--- config.mk ---
export PLATFORM = ihp-sg13g2
export DESIGN_NAME = shift_register_74595
export DESIGN_NICKNAME = d
export VERILOG_FILES = /design/src/rtl/shift_register_74595.sv
export SDC_FILE = /design/constraint.sdc
export NUM_CORES = 1
export LEC_CHECK = 0
export BUFFER_PORTS_ARGS = -buffer_cell sg13g2_buf_1
export CORE_AREA = 20 20 83 86
export DETAILED_ROUTE_END_ITERATION = 16
export DIE_AREA = 0 0 103 106
export MAX_ROUTING_LAYER = Metal4
export PLACE_DENSITY = 0.81
export SYNTH_ARGS = -nofsm -noshare
export SYNTH_HDL_FRONTEND = slang
export SYNTH_HIERARCHICAL = 1
export SYNTH_SLANG_ARGS = --single-unit
--- constraint.sdc ---
create_clock -name clk -period 0.8 [get_ports clk]
set_input_delay 0.16 -clock clk [delete_from_list [all_inputs] [get_ports clk]]
set_output_delay 0.16 -clock clk [all_outputs]
set_load 0.05 [all_outputs]
--- src/rtl/shift_register_74595.sv ---
// 74LS595-style shift/storage register, modelled as a single-clock design.
// SRCLK and RCLK are treated as sampled strobes (synchronised, then edge-detected)
// rather than as clocks.

// Synchroniser for one input bit. STAGES=0 gives a plain wire for inputs that
// are already in the clk domain.
module sync_bit #(
  parameter int   STAGES  = 2,
  parameter logic RST_VAL = 1'b0
) (
  input  logic clk,
  input  logic clr_n,
  input  logic d,
  output logic q
);
  generate
    if (STAGES == 0) begin : g_pass
      assign q = d;
    end else begin : g_sync
      logic [STAGES-1:0] ff;
      // Flop chain; ff[0] samples the pin and ff[STAGES-1] is the synced value.
      always_ff @(posedge clk or negedge clr_n) begin
        if (!clr_n) begin
          ff <= {STAGES{RST_VAL}};
        end else begin
          ff[0] <= d;
          for (int i = 1; i < STAGES; i++) ff[i] <= ff[i-1];
        end
      end
      assign q = ff[STAGES-1];
    end
  endgenerate
endmodule

module shift_register_74595 #(
  parameter int WIDTH       = 8,
  parameter int SYNC_STAGES = 2
) (
  input  logic             clk,
  input  logic             clr_n,
  input  logic             ser,
  input  logic             srclk,
  input  logic             rclk,
  input  logic             srclr_n,
  input  logic             oe_n,
  output logic [WIDTH-1:0] q,
  output logic             qh_s
);
  // Lane order: {srclr_n, rclk, srclk, ser}. The strobes and the clear reset
  // high, so a strobe held high across reset release is not seen as an edge.
  // All lanes share one depth, which keeps ser aligned with srclk.
  localparam int         NSYNC    = 4;
  localparam logic [3:0] SYNC_RST = 4'b1110;

  logic [NSYNC-1:0] raw, synced;
  logic             ser_s, srclk_s, rclk_s, srclr_s;
  logic             srclk_d, rclk_d;
  logic             sr_edge, rc_edge;
  logic [WIDTH-1:0] shift_reg, storage;

  assign raw = {srclr_n, rclk, srclk, ser};

  generate
    for (genvar i = 0; i < NSYNC; i++) begin : g_lane
      sync_bit #(.STAGES(SYNC_STAGES), .RST_VAL(SYNC_RST[i])) u_sync (
        .clk  (clk),
        .clr_n(clr_n),
        .d    (raw[i]),
        .q    (synced[i])
      );
    end
  endgenerate

  assign {srclr_s, rclk_s, srclk_s, ser_s} = synced;

  // Edge history. It resets high so that the first edge needs a sampled low.
  always_ff @(posedge clk or negedge clr_n) begin
    if (!clr_n) begin
      srclk_d <= 1'b1;
      rclk_d  <= 1'b1;
    end else begin
      srclk_d <= srclk_s;
      rclk_d  <= rclk_s;
    end
  end

  assign sr_edge = srclk_s & ~srclk_d;
  assign rc_edge = rclk_s & ~rclk_d;

  // Shift register. The clear level wins over a shift edge in the same cycle.
  always_ff @(posedge clk or negedge clr_n) begin
    if (!clr_n)       shift_reg <= '0;
    else if (!srclr_s) shift_reg <= '0;
    else if (sr_edge)  shift_reg <= {shift_reg[WIDTH-2:0], ser_s};
  end

  // Storage latch. It takes the pre-shift and pre-clear contents, so tied
  // strobes leave it one stage behind.
  always_ff @(posedge clk or negedge clr_n) begin
    if (!clr_n)       storage <= '0;
    else if (rc_edge) storage <= shift_reg;
  end

  assign q    = oe_n ? '0 : storage;
  assign qh_s = shift_reg[WIDTH-1];
endmodule

**After elaboration in Yosys (flattened, before gate mapping)**

Index checks and enable logic that the tools add are counted.

- Register bits after elaboration: 26
- Input port bits: 7
- Output and inout port bits: 9

- Bitwise gates (word level): 4
- Mux-type cells: 3
- Equal/unequal tests: 1

Operators with widths:

| cell | count |
|---|---|
| 2-to-1 mux 8 bit | 3 |
| bitwise AND 1 bit | 2 |
| inequality test 2 bit (second input constant) | 1 |
| NOT 1 bit | 2 |

**Depth between registers and ports, before layout**

Gate-level depths: netlist of the first run.

- Depth after elaboration: 4
- Depth in mapped cells: 5

**Cells and area by module**

The synthesis of the first run kept the hierarchy.

By module, submodules not included:

| module | area an instance (sq um) | cells each | times used | sequential area each (sq um) |
|---|---|---|---|---|
| shift_register_74595 | 1395.3 | 65 | 1 | 881.8 |
| sync_bit (g_lane[1].u_sync ...) | 112.5 | 4 | 3 | 98.0 |
| sync_bit (g_lane[0].u_sync) | 98.0 | 2 | 1 | 98.0 |

**Least setup slack after synthesis of the first run**

Ideal clock, no wire load.

- Path type: reg2out
- Start point: reg storage[0]
- End point: out q[0]
- Path buffers: 0
- Setup slack: 0.118 ns
- Arrival time: 0.522 ns
- Cell stages (with the launch flop): 2
- Path through: dfrbpq_1 nor2b_1

- Word-level cells in the longest chain between the ends: 1

RTL lines:

| item | RTL line | text |
|---|---|---|
| start: declaration | 59 | `logic [WIDTH-1:0] shift_reg, storage;` |
| start signal: assignment | 101 | `else if (rc_edge) storage <= shift_reg;` |
| 2-to-1 mux 8 bit | 104 | `assign q = oe_n ? '0 : storage;` |
| end: declaration | 46 | `output logic [WIDTH-1:0] q,` |

No other way between the ends.

**Worst setup path after layout of the first run**

- Start point: reg storage[6]
- End point: out q[6]

The elaborated chain is that of the path after synthesis.

==> impl_results.md, run 1 <==
- Number of buffers created by CTS: 5
- Part of the power in combinational logic: 4.2%
- Total wire length: 2620 um
- Aggregate negative setup slack: 0 ps
- DP Cell Count: 98
- Max-slew violations: 0
- Average instance area after synthesis: 23.2 um^2
- Cell type contributing the most total cell area after synthesis: sg13g2_dfrbpq_1
- Metal2 GRT Util: 9.61%
- Buffers from clock root to sink, at most: 2
- Pins over their fanout limit: 0
- Standard cell area after detailed placement: 0.00199 mm^2
- Normalized max-slew margin: 90.7%
- Clock tree skew after final layout: 2.97 ps
- Antenna violations before repair: 0
- Largest net degree at the start of global routing: 9
- Required time at the endpoint of the critical path: 640 ps
- Compound-gate portion of the synthesized area: 3.96%
- Tapcells: 0
- Via count of the first global-routing pass: 623
- Net switching share of the total power: 14.3%
- Launch point of the worst reg-to-reg path: g_lane[3].u_sync/g_sync.ff[1]
- Leak Pwr: 114 nW
- Clock network fraction of design power: 17.4%
- Number of hold-repair buffers added at the cts stage: 0
- Drt via density: 5.38
- Layer with the highest usage after global routing: Metal2
- DIE HEIGHT: 106 um
- Metal3 routing resource usage after global routing: 5.37%
- Switching Power: 0.000322 W
- Count of final hold-check violations: 0
- Width of the die: 103 um
- Area share of xor/xnor cells in the synthesized design: 0%
- Starting Density: 48.5%
- Hpwl dp: 1820 um
- Core Region: 0.00377 mm^2
- DR iter-0 viols: 53
- All-Layer GR Usage: 5.04%
- Fin Hold WS: 34.4 ps
- Sequential power share: 78.4%
- Global placer's final weighted congestion: 0.610
- FP Rows: 16
- Flip-flop and latch count after synthesis: 26
- Fin nets: 119
- Internal power contribution: 0.00193 W
- Die area: 0.0109 mm^2
- Startpoint types: flip-flop
- WS Path Type: flip-flop to output pin
- Non-Filler Cell Area, Final: 0.00223 mm^2
- Worst voltage drop across the vdd grid: 4.90 mV
- Final count of negative-setup-slack endpoints: 0
- Routed vias: 602
- Non-filler instance count after layout: 112
- Summed instance area of the synthesized netlist: 0.00183 mm^2
- Worst Max-Slew Pin Slew: 233 ps
- Distinct cell type count of the synthesized netlist: 13
- Later-pin clock latency in the skew report: 200 ps
- Max-cap violations: 0
- Power per Cell Area: 1010 mW/mm^2
- RSZ-0062 raised after global routing: yes
- Period Utilization, post-route: 99.2%
- Ratio of cells with drive above 1 in the final layout: 32.1%
- Routed length per placed instance: 23.4 um
- H-tree depth: 2
- Most area-consuming cells after synthesis: sg13g2_dfrbpq_1 (70%), sg13g2_mux2_1 (7.9%), sg13g2_nand4_1 (4.8%)
- Root Buffer Master: sg13g2_buf_2
- P&R area growth vs syn: 21.8%
- Remaining design rule violation count: 0
- Synth warnings: 7
- Clock-pin slew on the worst setup and hold paths: 70 ps
- Largest fanout on the critical path: 2
- Post-synth top flop: sg13g2_dfrbpq_1
- Area fraction in and, or, nand and nor cells after synthesis: 13.0%
- F_max: 1.26 GHz
- Setup crit start: storage[6]
- Most common cell in the netlist: sg13g2_dfrbpq_1
- Post-Syn Nets: 86
- Number of clock sinks: 26
- Gate count of the mapped netlist: 79
- Proportion of synthesized area in mux cells: 7.93%
- Share of synthesized area occupied by flip-flops and latches: 69.6%
- TritonCTS clock tree: built
- Total iterations of the first detailed-routing run: 4
- Global route total overflow: 0
- Status: finished, final reports clean
- Yosys top cell area share: 69.6%
- Antenna viol nets, final: 0
- Port Buffers: 15
- Worst Hold Launch: ser
- Tmin final: 793 ps
- Top Ports: 16
- Worst Path Arrival: 630 ps
- Global-route wire length before repair: 3990 um
- Fill cell total of the finished layout: 182
- GR Util Metal4: 0%
- Min-Delay Path Class: input port to flip-flop
- Total inserted antenna cells: 0
- Largest family of logic cells by synthesized area: simple AND/OR/NAND/NOR gates
- Sort of element at the end of the critical path: output pin
cells in the final DEF, fill, tap and decap left out:
master           netlist  final
sg13g2_and2_1          1      1
sg13g2_buf_1           0     17
sg13g2_buf_2           1      8
sg13g2_buf_4           1      1
sg13g2_buf_8           1      8
sg13g2_dfrbpq_1       26     22
sg13g2_dfrbpq_2        0      4
sg13g2_inv_1           2      4
sg13g2_inv_2           6      6
sg13g2_mux2_1          8      8
sg13g2_nand2_1         8      8
sg13g2_nand2_2         1      1
sg13g2_nand4_1         8      8
sg13g2_nor2b_2         0      8
sg13g2_o21ai_1         8      8
worst max-delay path, cell delays in order (launching register included):
cell,delay [ps]
sg13g2_dfrbpq_2,210
sg13g2_nor2b_2,120
sg13g2_buf_8,110
power by group through the flow:
| stage | clock network (W) | registers [W] | logic (W) |
|---|---|---|---|
| after floorplan | 0 | 0.00180 | 0.0000473 |
| after global placement | 0 | 0.00180 | 0.0000794 |
| after detailed placement | 0 | 0.00180 | 0.0000834 |
| after CTS | 0.000397 | 0.00177 | 0.0000911 |
| after global routing | 0.000457 | 0.00176 | 0.000103 |
| final | 0.000392 | 0.00177 | 0.0000944 |
final timing paths:
path	endpoint	cells past startpoint	slack [ps]
min reg2reg	g_lane[2].u_sync/g_sync.ff[1]	0	200
min in group asynchronous	g_lane[0].u_sync/g_sync.ff[0]	1	190
max	q[6]	2	7
min	g_lane[0].u_sync/g_sync.ff[0]	1	30
max in group asynchronous	rclk_d	2	400
max reg2reg	shift_reg[5]	4	70
what timing repair did:
action	in CTS	in global routing
hold endpoints to repair	0	0
resized for setup	21	10
setup buffers	1	6
setup endpoints to repair	9	8
per-layer routing:
| metal | vias to the layer above | part of all wire, % | wire, um |
|---|---|---|---|
| Metal5 | - | 0 | 0 |
| Metal4 | 0 | 0.88 | 23 |
| Metal3 | 12 | 42 | 1090 |
| Metal2 | 236 | 57 | 1510 |
| Metal1 | 354 | - | - |
final cells by class:
type / instances / area, um^2 / area share, %
repair buffers: 29 / 354 / 15.9
clock buffers: 5 / 45.4 / 2.03
multi-input cells: 42 / 484 / 21.7
clock inverters: 2 / 10.9 / 0.488
inverters: 8 / 54.4 / 2.44
flip-flops and latches: 26 / 1280 / 57.4
per-stage QoR:
stage	util [%]	power, W	setup slack [ps]
after floorplan	-	0.00185	118
after global placement	52.6	0.00188	85.0
after detailed placement	52.6	0.00188	56.7
after CTS	56.9	0.00225	-19.8
after global routing	59.1	0.00232	-57.8
final	59.1	0.00225	6.62
logic make-up (layout without fill, tap and decap cells):
group	count (synthesis)	in the layout
buf+inv	11	44
simple gates	26	26
compound gates	8	8
flops	26	26
mux	8	8
(Power assumes the default switching activity.)
==> run 2, diff against run 1 <==
- CORE_AREA: 20 20 83 86 -> not set
- CORE_MARGIN: not set -> 20
- CORE_UTILIZATION: not set -> 37
- CTS_BUF_LIST: not set -> sg13g2_buf_8 sg13g2_buf_16
- DIE_AREA: 0 0 103 106 -> not set
- PLACE_DENSITY: 0.81 -> 0.66
- clock period: 0.8 -> 1 ns (I/O delays scaled with it)
==> impl_results.md, run 2 (synthesis gave the netlist of run 1 again) <==
- Tmin final: 846 ps
- Cell chain of the critical path: nor2b_1, buf_1
- Remaining design rule violation count: 0 (unchanged)
- Non-filler instance count after layout: 106 (-5.4%)
- Global placer's final weighted congestion: 0.596 (-2.2%)
- Post-CTS setup buffer count: 0 (-1)
- Largest fanout on the critical path: 2 (unchanged)
- H-tree depth: 2 (unchanged)
- Reg-to-reg setup timing slack: 290 ps (+220 ps)
- TritonCTS clock tree: built
- P&R area growth vs syn: 13.6%
- F_max: 1.18 GHz
- Port Buffers: 15 (unchanged)
- Starting Density: 40.7% (-7.9 points)
- Antenna violations before repair: 0 (unchanged)
- Total iterations of the first detailed-routing run: 4 (unchanged)
- Width of the die: 110 um (+7.1%)
- Top Ports: 16 (unchanged)
- Highest cell delay on the worst timing path: 220 ps (about the same)
- Worst Path Arrival: 650 ps (+20 ps)
- Ratio of cells with drive above 1 in the final layout: 11.3% (-21 points)
- Number of hold-repair buffers added at the cts stage: 0 (unchanged)
- Routed vias: 605 (+0.50%)
- Worst voltage drop across the vdd grid: 2.61 mV (-47%)
- Leading cell type in the layout, fill and taps excluded: sg13g2_dfrbpq_1
- Fin nets: 113 (-5.0%)
- Startpoint types: flip-flop
- Largest net degree at the start of global routing: 9 (unchanged)
- Max-cap violations: 0 (unchanged)
- Non-Filler Cell Area, Final: 0.00208 mm^2 (-6.8%)
- Root Buffer Master: sg13g2_buf_8
- WS Path Type: flip-flop to output pin
- Power per Cell Area: 1010 mW/mm^2 (+0.11%)
- Count of buffer and inverter cells on the critical path: 1 (unchanged)
- Clock tree skew after final layout: 0.929 ps (-2.04 ps)
- Post-CTS resize count: 0 (-100%)
- Critical Path Slowest Stage Cell: sg13g2_buf_1
- Fill cell total of the finished layout: 261 (+43%)
- Global-route wire length before repair: 3870 um (-2.9%)
- Core Region: 0.00450 mm^2 (+19%)
- Pins over their fanout limit: 0 (unchanged)
- Final count of negative-setup-slack endpoints: 0 (unchanged)
- Sort of element at the end of the critical path: output pin
- Die area: 0.0122 mm^2 (+12%)
- Buffers from clock root to sink, at most: 2 (unchanged)
- Clock-pin slew on the worst setup and hold paths: 30 ps (-40 ps)
- Status: finished, final reports clean
- Later-pin clock latency in the skew report: 140 ps (-60 ps)
- Number of clock sinks: 26 (unchanged)
- Period Utilization, post-route: 84.6%
- Normalized max-slew margin: 91.2% (+0.54 points)
- Min-Delay Path Class: input port to flip-flop
- Global route total overflow: 0 (unchanged)
- DIE HEIGHT: 110 um (+4.1%)
- Antenna viol nets, final: 0 (unchanged)
- DP Cell Count: 99 (+1.0%)
- Via count of the first global-routing pass: 639 (+2.6%)
- All-Layer GR Usage: 4.19% (-0.84 points)
- Hpwl dp: 1730 um (-5.0%)
- Tapcells: 0 (unchanged)
- Required time at the endpoint of the critical path: 800 ps (+160 ps)
- Count of final hold-check violations: 0 (unchanged)
- DR iter-0 viols: 32 (-40%)
- Drt via density: 5.71 (+6.2%)
- Standard cell area after detailed placement: 0.00195 mm^2 (-1.8%)
- Worst Max-Slew Pin Slew: 220 ps (-13.6 ps)
- Leak Pwr: 161 nW (+41%)
- Fin Hold WS: 137 ps (+102 ps)
- Aggregate negative setup slack: 0 ps (unchanged)
- Total wire length: 2270 um (-13%)
- Routed length per placed instance: 21.4 um (-8.4%)
- Gate family responsible for the most delay along the worst path: buffers and inverters
- Commonest non-fill, non-tap cells in the layout: sg13g2_dfrbpq_1 (26), sg13g2_buf_1 (23)
- Total design power: 0.00210 W (-6.7%)
- RSZ-0062 raised after global routing: no
- Total inserted antenna cells: 0 (unchanged)
- FP Rows: 17 (+1)
- Number of buffers created by CTS: 5 (unchanged)
- Max-slew violations: 0 (unchanged)
## run 2: changes by cell type in the layout (fill, tap and decap cells not counted)
cell,previous run,this run
sg13g2_buf_2,8,0
sg13g2_nor2b_1,0,8
sg13g2_nor2b_2,8,0
sg13g2_buf_1,17,23
sg13g2_dfrbpq_1,22,26
sg13g2_dfrbpq_2,4,0
sg13g2_buf_8,8,5
sg13g2_buf_4,1,0
## run 2: cell type report
type	instances	area [um^2]	share of cell area, %
timing repair buffer	23	167	8.03
inverter	8	54.4	2.62
multi-input combinational	42	455	21.9
clock inverter	2	10.9	0.524
clock buffer	5	118	5.67
sequential	26	1270	61.3
## run 2: worst paths after layout
| path | from | end | cells after the start |
|---|---|---|---|
| setup / recovery | storage[1] | q[1] | 2 |
| hold / removal | ser | g_lane[0].u_sync/g_sync.ff[0] | 1 |
| setup reg to reg | srclk_d | shift_reg[5] | 3 |
| hold reg to reg | g_lane[2].u_sync/g_sync.ff[0] | g_lane[2].u_sync/g_sync.ff[1] | 0 |
| max in group asynchronous | clr_n | storage[7] | 2 |
| min in group asynchronous | clr_n | shift_reg[1] | 2 |
## run 2: layer usage
layer   vias up  global-route usage [%]  routed length [um]
Metal5        -                       -                   0
Metal4        0                       0                  10
Metal2      260                    7.31                1140
Metal3        2                    5.00                1120
Metal1      343                       -                   -
## run 2: per-stage QoR
| step | utilization, % | setup slack [ps] |
|---|---|---|
| 6_report | 46.2 | 154 |
| 5_1_grt | 46.2 | 101 |
| 4_1_cts | 46.2 | 137 |
| 3_5_place_dp | 43.3 | 170 |
| 3_3_place_gp | 43.3 | 201 |
| 2_1_floorplan | - | 278 |
## run 2: report_power, final
group / switching (W) / internal (W)
Clock: 0.000235 / 0.000375
Combinational: 0.0000409 / 0.0000226
Sequential: 0.00000636 / 0.00142
Total: 0.000283 / 0.00182
==> run 3, diff against run 2 <==
- ABC_AREA: not set -> 1
- PLACE_DENSITY: 0.66 -> 0.65
- clock period: 1 -> 0.86 ns (I/O delays scaled with it)
==> impl_results.md, run 3 <==
- Status: finished, final reports clean
- Cell type contributing the most total cell area after synthesis: sg13g2_dfrbpq_1
- Cell chain of the critical path: nor2b_1, buf_1
- Aggregate negative setup slack: 0 ps (unchanged)
- DR iter-0 viols: 51 (+59%)
- Startpoint types: flip-flop
- Via count of the first global-routing pass: 671 (+5.0%)
- Summed instance area of the synthesized netlist: 0.00198 mm^2 (+7.9%)
- Top Ports: 16 (unchanged)
- Die area: 0.0128 mm^2 (+5.0%)
- Leak Pwr: 180 nW (+12%)
- Later-pin clock latency in the skew report: 140 ps (about the same)
- Worst Path Arrival: 640 ps (about the same)
- Synth warnings: 7 (unchanged)
- Largest fanout on the critical path: 2 (unchanged)
- Period Utilization, post-route: 94.2%
- Total design power: 0.00267 W (+27%)
- Total iterations of the first detailed-routing run: 4 (unchanged)
- Antenna viol nets, final: 0 (unchanged)
- Worst Hold Launch: ser
- Routed length per placed instance: 18.0 um (-16%)
- All-Layer GR Usage: 4.07% (-0.12 points)
- Max-slew violations: 0 (unchanged)
- Routed vias: 664 (+9.8%)
- Clock-pin slew on the worst setup and hold paths: 30 ps (about the same)
- Setup crit start: storage[6]
- Fin nets: 141 (+25%)
- Gate count of the mapped netlist: 106 (+34%)
- Launch point of the worst reg-to-reg path: g_lane[1].u_sync/g_sync.ff[1]
- Global-route wire length before repair: 3850 um (-0.54%)
- Number of hold-repair buffers added at the cts stage: 0 (unchanged)
- Most common cell in the netlist: sg13g2_dfrbpq_1
- Post-synth top flop: sg13g2_dfrbpq_1
- Share of the core filled with cells: 45.4% (-0.73 points)
- Count of final hold-check violations: 0 (unchanged)
- Number of clock sinks: 26 (unchanged)
- Share of synthesized area occupied by flip-flops and latches: 64.5% (-5.1 points)
- Normalized max-slew margin: 90.9% (-0.35 points)
- Pins over their fanout limit: 0 (unchanged)
- Post-Syn Nets: 113 (+31%)
- Most area-consuming cells after synthesis: sg13g2_dfrbpq_1 (64%), sg13g2_nand2_1 (8.8%), sg13g2_nor2b_1 (4.6%)
- Number of buffers created by CTS: 5 (unchanged)
- Total area of multi-input combinational cells: 526 um^2 (+16%)
- Reg-to-reg setup timing slack: 130 ps (-160 ps)
- Fin Hold WS: 109 ps (-27.6 ps)
- H-tree depth: 2 (unchanged)
- Worst voltage drop across the vdd grid: 6.14 mV (+140%)
- Yosys top cell area share: 64.5% (-5.1 points)
- Distinct cell type count of the synthesized netlist: 13 (unchanged)
- Sequential standard cell area: 0.00127 mm^2 (unchanged)
- Total inserted antenna cells: 0 (unchanged)
- Highest cell delay on the worst timing path: 220 ps (about the same)
- Commonest non-fill, non-tap cells in the layout: sg13g2_dfrbpq_1 (26), sg13g2_nand2_1 (24), sg13g2_buf_1 (19), sg13g2_inv_1 (15), sg13g2_nor2b_1 (10)
- DIE HEIGHT: 113 um (+2.5%)
- Root Buffer Master: sg13g2_buf_8
- Most frequent cells after synthesis: sg13g2_dfrbpq_1 (26), sg13g2_nand2_1 (24), sg13g2_inv_1 (13)
- Post-CTS setup buffer count: 0 (unchanged)
- Critical Path Slowest Stage Cell: sg13g2_buf_1
- Total wire length: 2410 um (+6.2%)
- Sort of element at the end of the critical path: output pin
- TritonCTS clock tree: built
- Width of the die: 113 um (+2.5%)
- Worst Max-Slew Pin Slew: 229 ps (+8.80 ps)
- RSZ-0062 raised after global routing: no
- Clock tree skew after final layout: 1.39 ps (+0.466 ps)
- Flip-flop and latch count after synthesis: 26 (unchanged)
- Post-CTS resize count: 0 (unchanged)
- Leading cell type in the layout, fill and taps excluded: sg13g2_dfrbpq_1
- Drt via density: 4.96 (-13%)
- Max-cap violations: 0 (unchanged)
- Fill cell total of the finished layout: 298 (+14%)
- Port Buffers: 15 (unchanged)
- Antenna violations before repair: 0 (unchanged)
- Ratio of cells with drive above 1 in the final layout: 20.9% (+9.6 points)
- Power per Cell Area: 1190 mW/mm^2 (+18%)
- F_max: 1.23 GHz
- Hpwl dp: 1860 um (+7.6%)
- P&R area growth vs syn: 13.4%
- Final count of negative-setup-slack endpoints: 0 (unchanged)
- Worst path setup slack after routing: 49.8 ps (-105 ps)
- Min-Delay Path Class: input port to flip-flop
- Average instance area after synthesis: 18.6 um^2 (-20%)
- Required time at the endpoint of the critical path: 690 ps (-110 ps)
- Worst setup timing slack at the placement stage: 88.2 ps (-81.9 ps)
- Remaining design rule violation count: 0 (unchanged)
- Global route total overflow: 0 (unchanged)
- WS Path Type: flip-flop to output pin
- Core Region: 0.00493 mm^2 (+9.5%)
- Tapcells: 0 (unchanged)
- FP Rows: 18 (+1)
- Largest net degree at the start of global routing: 9 (unchanged)
- Starting Density: 40.1% (-0.59 points)
- Global placer's final weighted congestion: 0.587 (-1.6%)
- Buffers from clock root to sink, at most: 2 (unchanged)
- Tmin final: 810 ps
[run 3: power breakdown]
| group | total, W | internal, W | switching (W) |
|---|---|---|---|
| Clock | 0.000710 | 0.000436 | 0.000274 |
| Combinational | 0.000199 | 0.0000752 | 0.000124 |
| Sequential | 0.00176 | 0.00173 | 0.0000287 |
[run 3: area by class of cell]
class | count | share of cell area [%]
inverter | 19 | 5.10
timing repair buffer | 24 | 8.83
clock inverter | 2 | 0.486
clock buffer | 5 | 5.26
multi-input combinational | 58 | 23.5
sequential | 26 | 56.8
[run 3: path summary, 6_finish.rpt]
kind / endpoint / cells after the start
max: q[6] / 2
min: g_lane[0].u_sync/g_sync.ff[0] / 1
max reg2reg: shift_reg[1] / 5
min reg2reg: g_lane[0].u_sync/g_sync.ff[1] / 0
max in group asynchronous: srclk_d / 2
min in group asynchronous: storage[5] / 1
[run 3: cells by family (layout without fill, tap and decap cells)]
| logic type | after synthesis | in the layout | synth area share, % |
|---|---|---|---|
| compound gates | 13 | 13 | 7.62 |
| buf+inv | 22 | 50 | 8.91 |
| flops | 26 | 26 | 64.5 |
| simple gates | 45 | 45 | 19.0 |
[run 3: layer usage]
layer	wire length, um	up-vias	GRT usage, %
Metal5	0	-	-
Metal4	49	0	0
Metal3	1140	6	5.23
Metal2	1220	261	6.60
Metal1	-	397	-
[run 3: critical path, delay by kind of cell (launching register included)]
| family | cells | cell delay [ps] |
|---|---|---|
| buf+inv | 1 | 220 |
| simple gates | 1 | 90 |
| flops | 1 | 180 |
[run 3: stage by stage]
step                      instance area, um^2  std cells
after detailed placement                 2110        127
after floorplan                          1980        106
after global routing                     2240        134
after CTS                                2240        134
after global placement                   2110        127
final                                    2240        134
